`src/rtl/sram_controller.sv`:
```
// Memory-mapped sequencer for a 256Kx16 async SRAM: the CPU loads ADDR/DATA and writes GO,
// then one registered SETUP/ACCESS/HOLD cycle runs on the SRAM pins while busy is reported.
module sram_controller #(
    parameter int WAIT_CYCLES = 1,
    parameter int ADDR_W      = 18
) (
    input  logic              clk,
    input  logic              reset,
    input  logic [15:0]       in,
    input  logic              loadAddr,
    input  logic              loadData,
    input  logic              loadGo,
    output logic [15:0]       outAddr,
    output logic [15:0]       outData,
    output logic [15:0]       outStatus,
    output logic [ADDR_W-1:0] sram_addr,
    input  logic [15:0]       sram_dq_in,
    output logic [15:0]       sram_dq_out,
    output logic              sram_dq_oe,
    output logic              sram_ce_n,
    output logic              sram_oe_n,
    output logic              sram_we_n,
    output logic              sram_ub_n,
    output logic              sram_lb_n
);

    typedef enum logic [1:0] {IDLE, SETUP, ACCESS, HOLD} state_t;
    localparam int CNT_W = $clog2(WAIT_CYCLES + 1);

    state_t            state_q, state_d;
    logic [CNT_W-1:0]  cnt_q, cnt_d;
    logic [ADDR_W-1:0] addr_q, addr_d, pin_addr_q, pin_addr_d;
    logic [15:0]       data_q, data_d, dq_out_q, dq_out_d;
    logic              op_q, op_d, inc_q, inc_d;
    logic              busy_q, busy_d, done_q, done_d, ovr_q, ovr_d;
    logic              ce_n_q, ce_n_d, oe_n_q, oe_n_d, we_n_q, we_n_d;
    logic              ub_n_q, ub_n_d, lb_n_q, lb_n_d, dq_oe_q, dq_oe_d;

    always_ff @(posedge clk) begin
        if (!reset) begin
            state_q    <= IDLE;
            cnt_q      <= '0;
            addr_q     <= '0;
            pin_addr_q <= '0;
            data_q     <= '0;
            dq_out_q   <= '0;
            op_q       <= 1'b0;
            inc_q      <= 1'b0;
            busy_q     <= 1'b0;
            done_q     <= 1'b0;
            ovr_q      <= 1'b0;
            ce_n_q     <= 1'b1;
            oe_n_q     <= 1'b1;
            we_n_q     <= 1'b1;
            ub_n_q     <= 1'b1;
            lb_n_q     <= 1'b1;
            dq_oe_q    <= 1'b0;
        end else begin
            state_q    <= state_d;
            cnt_q      <= cnt_d;
            addr_q     <= addr_d;
            pin_addr_q <= pin_addr_d;
            data_q     <= data_d;
            dq_out_q   <= dq_out_d;
            op_q       <= op_d;
            inc_q      <= inc_d;
            busy_q     <= busy_d;
            done_q     <= done_d;
            ovr_q      <= ovr_d;
            ce_n_q     <= ce_n_d;
            oe_n_q     <= oe_n_d;
            we_n_q     <= we_n_d;
            ub_n_q     <= ub_n_d;
            lb_n_q     <= lb_n_d;
            dq_oe_q    <= dq_oe_d;
        end
    end

    always_comb begin
        state_d    = state_q;
        cnt_d      = cnt_q;
        addr_d     = addr_q;
        pin_addr_d = pin_addr_q;
        data_d     = data_q;
        dq_out_d   = dq_out_q;
        op_d       = op_q;
        inc_d      = inc_q;
        busy_d     = busy_q;
        done_d     = done_q;
        ovr_d      = ovr_q;
        ce_n_d     = ce_n_q;
        oe_n_d     = oe_n_q;
        we_n_d     = we_n_q;
        ub_n_d     = ub_n_q;
        lb_n_d     = lb_n_q;
        dq_oe_d    = dq_oe_q;

        // Operands are only writable while idle so an in-flight transaction stays frozen.
        if (state_q == IDLE) begin
            if (loadAddr) addr_d[15:0] = in;
            if (loadData) data_d = in;
        end else if (loadGo) begin
            ovr_d = 1'b1;
        end

        unique case (state_q)
            IDLE: begin
                if (loadGo) begin
                    op_d        = in[0];
                    inc_d       = in[1];
                    addr_d[17:16] = in[3:2];
                    pin_addr_d  = {in[3:2], addr_q[15:0]};
                    busy_d      = 1'b1;
                    done_d      = 1'b0;
                    ovr_d       = 1'b0;
                    ce_n_d      = 1'b0;
                    ub_n_d      = in[0] ? 1'b0 : in[4];
                    lb_n_d      = in[0] ? 1'b0 : in[5];
                    dq_oe_d     = ~in[0];
                    dq_out_d    = data_q;
                    state_d     = SETUP;
                end
            end
            SETUP: begin
                cnt_d   = CNT_W'(WAIT_CYCLES - 1);
                oe_n_d  = ~op_q;
                we_n_d  = op_q;
                state_d = ACCESS;
            end
            ACCESS: begin
                if (cnt_q == '0) begin
                    oe_n_d  = 1'b1;
                    we_n_d  = 1'b1;
                    if (op_q) data_d = sram_dq_in;
                    state_d = HOLD;
                end else begin
                    cnt_d = cnt_q - 1'b1;
                end
            end
            HOLD: begin
                busy_d  = 1'b0;
                done_d  = 1'b1;
                ce_n_d  = 1'b1;
                ub_n_d  = 1'b1;
                lb_n_d  = 1'b1;
                dq_oe_d = 1'b0;
                if (inc_q) addr_d = addr_q + ADDR_W'(1);
                state_d = IDLE;
            end
            default: state_d = IDLE;
        endcase
    end

    assign outAddr     = addr_q[15:0];
    assign outData     = data_q;
    assign outStatus   = {busy_q, done_q, ovr_q, 11'b0, addr_q[17:16]};
    assign sram_addr   = pin_addr_q;
    assign sram_dq_out = dq_out_q;
    assign sram_dq_oe  = dq_oe_q;
    assign sram_ce_n   = ce_n_q;
    assign sram_oe_n   = oe_n_q;
    assign sram_we_n   = we_n_q;
    assign sram_ub_n   = ub_n_q;
    assign sram_lb_n   = lb_n_q;

endmodule
```
`config.mk`:
```
export PLATFORM = asap7
export DESIGN_NAME = sram_controller
export DESIGN_NICKNAME = d
export VERILOG_FILES = /design/src/rtl/sram_controller.sv
export SDC_FILE = /design/constraint.sdc
export NUM_CORES = 1
export LEC_CHECK = 0
export BUFFER_PORTS_ARGS = -buffer_cell BUFx2_ASAP7_75t_R
export CORE_MARGIN = 2
export CORE_UTILIZATION = 40
export CORNER = WC
export DETAILED_ROUTE_END_ITERATION = 8
export SYNTH_ARGS = -nofsm -noshare
export SYNTH_HDL_FRONTEND = slang
export SYNTH_SLANG_ARGS = --single-unit
```
`constraint.sdc`:
```
# times in ps, capacitances in fF
create_clock -name clk -period 450 [get_ports clk]
set_clock_uncertainty 5 [all_clocks]
set_input_delay 45 -clock clk [delete_from_list [all_inputs] [get_ports clk]]
set_output_delay 45 -clock clk [all_outputs]
set_load 2 [all_outputs]
```
Word level (Yosys, flattened, before mapping) --
Index checks and enable logic that the tools add are counted.
Word-level totals: logic and storage cells 71, memory bits (writable) 0, memories 0, output and inout port bits 88, bits in latches 0, ROM bits 0, input port bits 37, register bits after elaboration 82
Cells by class: bitwise gates (word level) 2, magnitude comparators 0, muxes and demuxes 35, eq/ne operators 6, div/mod/pow operators 0, add/sub/neg operators 2, shift-type cells 0, reduce and logical (&&, ||, !) cells 8, multipliers 0
Operator list (count):
- 16-bit 2-to-1 mux | 8
- 18-bit by 1-bit adder with 18-bit output, second input constant | 1
- 18-bit 2-to-1 mux | 1
- 1-bit one-hot mux with 2 select lines | 8
- 1-bit 2-to-1 mux | 13
- 2-bit one-hot mux with 4 select lines | 1
- 2-bit AND reduction | 4
- 2-bit 2-to-1 mux | 3
- 2-bit != test, second input constant | 3
- 2-bit == test, second input constant | 2
- 2-bit one-hot mux with 2 select lines | 1
- 2-bit nonzero test | 2
- 3-bit AND reduction | 1
- 2-bit by 1-bit == test with 1-bit output, second input constant | 1
- 2-bit zero test | 1
- 1-bit inverter | 2
- 1-bit subtractor, second input constant | 1

Depth between registers and ports, before layout --
Gate-level depths: netlist of run 1.
word-level depth 5, depth in mapped cells 8, gate-level depth less buffers 5

Worst setup path before layout of run 1 --
No wires, ideal clock.
path type reg2reg, from register addr_q[1], to register addr_q[16], stages on the path, launching flop included 7, setup time 7.9 ps, path slack 27.2 ps, data required time 437.1 ps, arrival 409.9 ps, path buffers 1, period minus slack after synthesis 422.8 ps, path through DFFHQNx1 OR5x2 OR2x6 OR4x1 AND3x1 OA211x2 BUFx6f
Between the ends: word-level cells in the longest chain between the ends 3
Ends and longest elaborated chain:
- from (decl) | line 32 | logic [ADDR_W-1:0] addr_q, addr_d, pin_addr_q, pin_addr_d;
- from (signal assigned) | line 61 | addr_q <= addr_d;
- 18-bit by 1-bit adder with 18-bit output | line 147 | if (inc_q) addr_d = addr_q + ADDR_W'(1);
- 18-bit 2-to-1 mux | line 147
- 2-bit one-hot mux with 2 select lines | line 106 | unique case (state_q)
Every way passes these cells. The select of a mux whose other input is x is not followed. A chain may end at the register's enable or synchronous reset.

Final worst setup path of run 1 --
from register state_q[0], to register data_q[11], in the netlist outData[11]
Between the ends: word-level cells in the longest chain between the ends 5
Ends and longest elaborated chain:
- from (decl) | line 30 | state_t state_q, state_d;
- from (signal assigned) | line 59 | state_q <= state_d;
- 2-bit zero test | line 99 | if (state_q == IDLE) begin
- 16-bit 2-to-1 mux | line 99
- 16-bit 2-to-1 mux | line 134 | if (op_q) data_d = sram_dq_in;
- 16-bit 2-to-1 mux | line 131 | if (cnt_q == '0) begin
- 16-bit 2-to-1 mux (*) | line 106
- to (signal assigned) | line 63 | data_q <= data_d;
- to (decl) | line 33 | logic [15:0] data_q, data_d, dq_out_q, dq_out_d;
Every way passes the cells marked *; elsewhere a longest branch is shown, timed or not.

==> impl_metrics.env, run 1 <==
export IMPL_outcome="finished clean"
export IMPL_h_tree_depth=3
export IMPL_hold_viol_final=0
export IMPL_worstPathCellList="INVx2 > OR3x1 > BUFx3 > OA211x2 > INVx1 > OA211x2"
export IMPL_post_synth_cell_area_avg_um2=0.116
export IMPL_fin_tns_setup_ps=0
export IMPL_crit_path_end_kind="flip-flop"
export IMPL_p_sw_share_pct=27.9
export IMPL_crit_fanout=32
export IMPL_timing_critical_path_buf_inv=3
export IMPL_use_m3_pct=12.4
export IMPL_grtUsageTotal_pct=6.84
export IMPL_clk_pin_slew_worst_paths_ps=36
export IMPL_final_common_cell="BUFx2"
export IMPL_cts_buffer_depth=2
export IMPL_numClockSinks=81
export IMPL_use_m4_pct=3.46
export IMPL_cpPeakStageDelay_ps=123
export IMPL_period_minus_slack_ps=432
export IMPL_setup_violations=0
export IMPL_postRouteAntennaNets=0
export IMPL_critPathTopFamily="flip-flops"
export IMPL_dieHeight_um=16.4
export IMPL_portBuffers=113
export IMPL_root_buffer="BUFx4"
export IMPL_hold_worst_slack_ps=7.10
export IMPL_worstMarginPinSlew_ps=132
export IMPL_die_w_um=16.4
export IMPL_r2r_slack_ps=18
export IMPL_worstHoldPathType="in -> reg"
export IMPL_m2_usage_pct=15.2
export IMPL_post_dp_hpwl_um=1160
export IMPL_first_pass_iters=4
export IMPL_synth_ff_type="DFFHQNx1"
export IMPL_worst_path_max_delay_cell="DFFHQNx2"
export IMPL_finalNetCount=636
export IMPL_layout_common_cells="BUFx2, INVx1, DFFHQNx1, OA211x2, NAND2x1"
export IMPL_row_count=45
export IMPL_ys_ff_latch=81
export IMPL_peakVddDrop_mv=1.70
export IMPL_coreArea_um2=149
export IMPL_drv_slew=0
export IMPL_drt_wl_total_um=1510
export IMPL_yosysSeqAreaShare_pct=38.7
export IMPL_cts_tree="built"
export IMPL_initial_core_util_pct=41.0
export IMPL_cts_buffers=9
export IMPL_wl_per_cell_um=2.17
export IMPL_power_leakage_nw=844
export IMPL_vias_per_cell=6.51
export IMPL_clock_latency_ps=94
export IMPL_seqPwrFrac_pct=45.7
export IMPL_die_area_um2=267
export IMPL_synthToLayoutAreaGrowth_pct=14.7
export IMPL_grt_pass1_vias=4162
export IMPL_first_iter_violations=102
export IMPL_clkPwrFrac_pct=27.6
export IMPL_gp_congestion=0.564
export IMPL_fin_crit_sh_pct=95.9
export IMPL_internal_power_w=0.000319
export IMPL_grt_pass1_wl_um=2290
export IMPL_post_synth_num_cell_types=35
export IMPL_switching_power_w=0.000124
export IMPL_drc=0
export IMPL_cap_violations=0
export IMPL_ioPinCount=125
export IMPL_cpMostUsedCell="OA211x2"
export IMPL_rsz0062_at_grt="false"
export IMPL_cp_start_kind="flip-flop"
export IMPL_syn_inst=528
export IMPL_overflow=0
export IMPL_grt_max_degree=48
export IMPL_synth_warnings=1
export IMPL_cts_setup_buffers=0
export IMPL_n_antenna_cell=0
export IMPL_critPathRequiredTime_ps=517
export IMPL_via_count=4514
export IMPL_async_reset_ff_share_pct=0
export IMPL_worstSetupPathType="reg -> reg"
export IMPL_drive_gt1_share_pct=49.8
export IMPL_grt_busiest_layer="M2"
export IMPL_p_per_area_mw_per_mm2=6340
export IMPL_syn_cell_area_um2=61.0
export IMPL_max_slew_margin_pct=58.8
export IMPL_arrival_ps=499
export IMPL_comb_power_share_pct=26.7
export IMPL_fmax_mhz=2320
[cells by family after synthesis]
| family | synth area share, % |
|---|---|
| compound gates | 24.1 |
| buf+inv | 19.5 |
| xor+xnor | 0.789 |
| other cells | 0.0717 |
| flops | 38.7 |
| simple gates | 16.9 |
[state kept, by name (all words and copies together) (netlist names)]
signal       flops
addr_q          18
sram_we_n        1
op_q             1
state_q          2
ovr_q            1
outData         16
sram_addr       18
done_q           1
sram_oe_n        1
inc_q            1
sram_dq_oe       1
sram_ce_n        1
sram_dq_out     16
sram_ub_n        1
busy_q           1
sram_lb_n        1
[cell type report]
class	instances	area, µm²
tap	90	2.62
clock buffer	15	2.03
inverter	105	4.62
timing repair buffer	147	10.9
multi-input combinational	244	25.6
fill	844	79.0
sequential	81	23.6
tie	11	0.481
[synth_stat cells (2+ instances only)]
cell	instances	area (µm²)
AND2x2	8	0.700
AND3x1	12	1.05
AND4x1	2	0.204
AO21x1	14	1.22
AO221x1	2	0.292
AO32x1	11	1.28
AOI211x1	2	0.350
BUFx2	91	6.63
BUFx3	4	0.350
DFFHQNx1	81	23.6
INVx1	103	4.51
INVx2	2	0.117
NAND2x1	32	2.80
NOR2x1	9	0.787
OA211x2	77	8.98
OA21x2	11	1.12
OAI21x1	5	0.583
OR2x2	27	2.36
OR3x1	16	1.40
OR4x1	2	0.204
OR4x2	2	0.233
XNOR2x2	2	0.321
[routing by layer]
metal  vias to the layer above  wire (µm)
M2                        2392        596
M1                        1794          -
M6                           0          0
M7                           -          0
M4                          76        172
M3                         252        660
M5                           0         76
[power by group through the flow]
stage,Sequential [W],Combinational (W),Clock [W]
floorplan,0.000207,0.000100,0
global placement,0.000209,0.000116,0
detailed placement,0.000209,0.000117,0
CTS,0.000202,0.000120,0.000124
global route,0.000204,0.000126,0.000130
finish,0.000203,0.000118,0.000123
[final timing paths]
path / depth (start not counted) / to / start
setup / recovery: 6 / outData[11] / state_q[0]
hold / removal: 2 / sram_addr[16] / in[2]
setup reg to reg: 6 / outData[11] / state_q[0]
hold reg to reg: 1 / sram_ce_n / sram_ce_n
[through the flow]
step           utilization, %  instance area, µm²  total power (W)  setup WS, ps  std cells
4_1_cts                  46.9                69.8         0.000446          7.91        693
3_3_place_gp             44.5                66.3         0.000325          20.3        658
2_1_floorplan               -                61.5         0.000307          27.2        538
6_report                 47.0                70.0         0.000444          18.3        693
3_5_place_dp             44.5                66.3         0.000326          11.5        658
5_1_grt                  47.0                70.0         0.000459          5.51        693
[repair_timing]
| action | 4_1_cts | 5_1_grt |
|---|---|---|
| gates resized for setup | 0 | 4 |
| endpoints found under the setup margin | 0 | 22 |
| hold buffers | 20 | 0 |
| endpoints found under the hold margin | 20 | 0 |
No activity file was read; power rests on OpenSTA's default activity.
==> run 2, diff against run 1 <==
--- a/config.mk
+++ b/config.mk
@@ -10,6 +10,7 @@
 export CORE_UTILIZATION = 40
 export CORNER = WC
 export DETAILED_ROUTE_END_ITERATION = 8
+export PLACE_DENSITY = 0.74
 export SYNTH_ARGS = -nofsm -noshare
 export SYNTH_HDL_FRONTEND = slang
 export SYNTH_SLANG_ARGS = --single-unit
==> run 2 against run 1 <==
Net effect: register-to-register slack lost 3 ps; sequential power barely moved; hold slack gained 4.4 ps; critical path depth stayed put; non-clock buffer count grew 3.
==> impl_metrics.env, run 2 (synthesized netlist as in run 1, its figures left out) <==
export IMPL_row_count=45
export IMPL_drt_wl_total_um=1500
export IMPL_hold_worst_slack_ps=11.5
export IMPL_root_buffer="BUFx4"
export IMPL_cp_start_kind="flip-flop"
export IMPL_arrival_ps=519
export IMPL_finalNetCount=639
export IMPL_post_dp_hpwl_um=1160
export IMPL_drv_slew=0
export IMPL_gp_congestion=0.595
export IMPL_worstPathCellList="BUFx2 > AND2x2 > NAND2x1 > BUFx2 > NAND2x1 > OA211x2"
export IMPL_via_count=4616
export IMPL_cts_buffer_depth=2
export IMPL_grt_pass1_vias=4383
export IMPL_initial_core_util_pct=41.0
export IMPL_first_iter_violations=120
export IMPL_outcome="finished clean"
export IMPL_dp_cells=660
export IMPL_crit_fanout=18
export IMPL_overflow=0
export IMPL_peakVddDrop_mv=1.29
export IMPL_ioPinCount=125
export IMPL_cts_tree="built"
export IMPL_cts_buffers=9
export IMPL_synthToLayoutAreaGrowth_pct=14.2
export IMPL_clk_pin_slew_worst_paths_ps=37
export IMPL_cpPeakStageDelay_ps=111
export IMPL_rsz0062_at_grt="false"
export IMPL_final_cells=697
export IMPL_worstHoldPathType="in -> reg"
export IMPL_crit_path_end_kind="flip-flop"
export IMPL_numClockSinks=81
export IMPL_portBuffers=113
export IMPL_cap_violations=0
export IMPL_coreArea_um2=149
export IMPL_p_per_area_mw_per_mm2=6090
export IMPL_hold_viol_final=0
export IMPL_design_area_um2=69.7
export IMPL_vias_per_cell=6.62
export IMPL_grt_max_degree=33
export IMPL_layout_common_cells="BUFx2, INVx1, DFFHQNx1, OA211x2, NAND2x1"
export IMPL_drive_gt1_share_pct=49.8
export IMPL_final_common_cell="BUFx2"
export IMPL_dieHeight_um=16.4
export IMPL_drc=0
export IMPL_grt_pass1_wl_um=2310
export IMPL_fin_crit_sh_pct=96.7
export IMPL_worst_path_max_delay_cell="DFFHQNx1"
export IMPL_setup_violations=0
export IMPL_n_fill_cell=785
export IMPL_fmax_mhz=2300
export IMPL_h_tree_depth=3
export IMPL_postRouteAntennaNets=0
export IMPL_wl_per_cell_um=2.16
export IMPL_worstSetupPathType="reg -> reg"
export IMPL_die_w_um=16.4
export IMPL_power_leakage_nw=835
export IMPL_cts_setup_buffers=0
export IMPL_grtUsageTotal_pct=6.83
export IMPL_placedInstanceArea_um2=66.4
export IMPL_max_slew_margin_pct=52.9
export IMPL_holdPathStages=2
export IMPL_critPathRequiredTime_ps=534
export IMPL_worstRegToRegCells=6
export IMPL_r2r_slack_ps=15
export IMPL_n_antenna_cell=0
export IMPL_fin_tns_setup_ps=0
export IMPL_clock_latency_ps=93
export IMPL_die_area_um2=267
export IMPL_worstMarginPinSlew_ps=151
export IMPL_period_minus_slack_ps=435
export IMPL_first_pass_iters=4
[run 2: final timing paths]
kind | start | endpoint
worst min-delay path | in[3] | sram_addr[17]
worst max-delay path | state_q[0] | inc_q
worst max register to register | state_q[0] | inc_q
worst min register to register | sram_ce_n | sram_ce_n
[run 2: area by class of cell]
| cell class | count | area (µm²) | area share, % |
|---|---|---|---|
| Sequential cell | 81 | 23.6 | 33.9 |
| Tap cell | 90 | 2.62 | 3.77 |
| Clock buffer | 15 | 1.53 | 2.20 |
| Clock inverter | 1 | 0.102 | 0.146 |
| Inverter | 105 | 4.62 | 6.63 |
| Tie cell | 11 | 0.481 | 0.691 |
| Multi-Input combinational cell | 244 | 25.6 | 36.7 |
| Timing Repair Buffer | 150 | 11.1 | 16.0 |
[run 2: metal layers]
layer,vias up,wire length (µm),track usage [%]
M7,-,0,0.0646
M6,0,0,0.0234
M5,0,83,2.63
M4,81,158,3.20
M3,303,690,13.4
M2,2430,570,14.1
M1,1802,-,-
[run 2: metrics by stage]
| step | util, % | setup WS [ps] | power [W] |
|---|---|---|---|
| global placement | 44.6 | 19.6 | 0.000325 |
| CTS | 46.7 | 13.3 | 0.000427 |
| finish | 46.8 | 15.0 | 0.000424 |
| floorplan | - | 27.2 | 0.000307 |
| detailed placement | 44.6 | 7.12 | 0.000326 |
| global route | 46.8 | 0.120 | 0.000440 |
[run 2: report_power, final]
part / switching (W) / internal, W / leakage [nW]
registers: 0.00000966 / 0.000192 / 225
logic: 0.0000585 / 0.0000609 / 584
clock network: 0.0000561 / 0.0000464 / 26.5
[run 2: critical path: cells and delay by family, from the launching register on]
family / cells / cell delay, ps
AND/OR/NAND/NOR: 3 / 116
buffers and inverters: 2 / 138
flip-flops: 1 / 111
AO/OA/AOI/OAI: 1 / 57
[run 2: timing repair]
action	CTS	global route
hold buffers	20	1
gates resized for setup	1	1
endpoints found under the hold margin	20	1
setup endpoints to repair	1	4
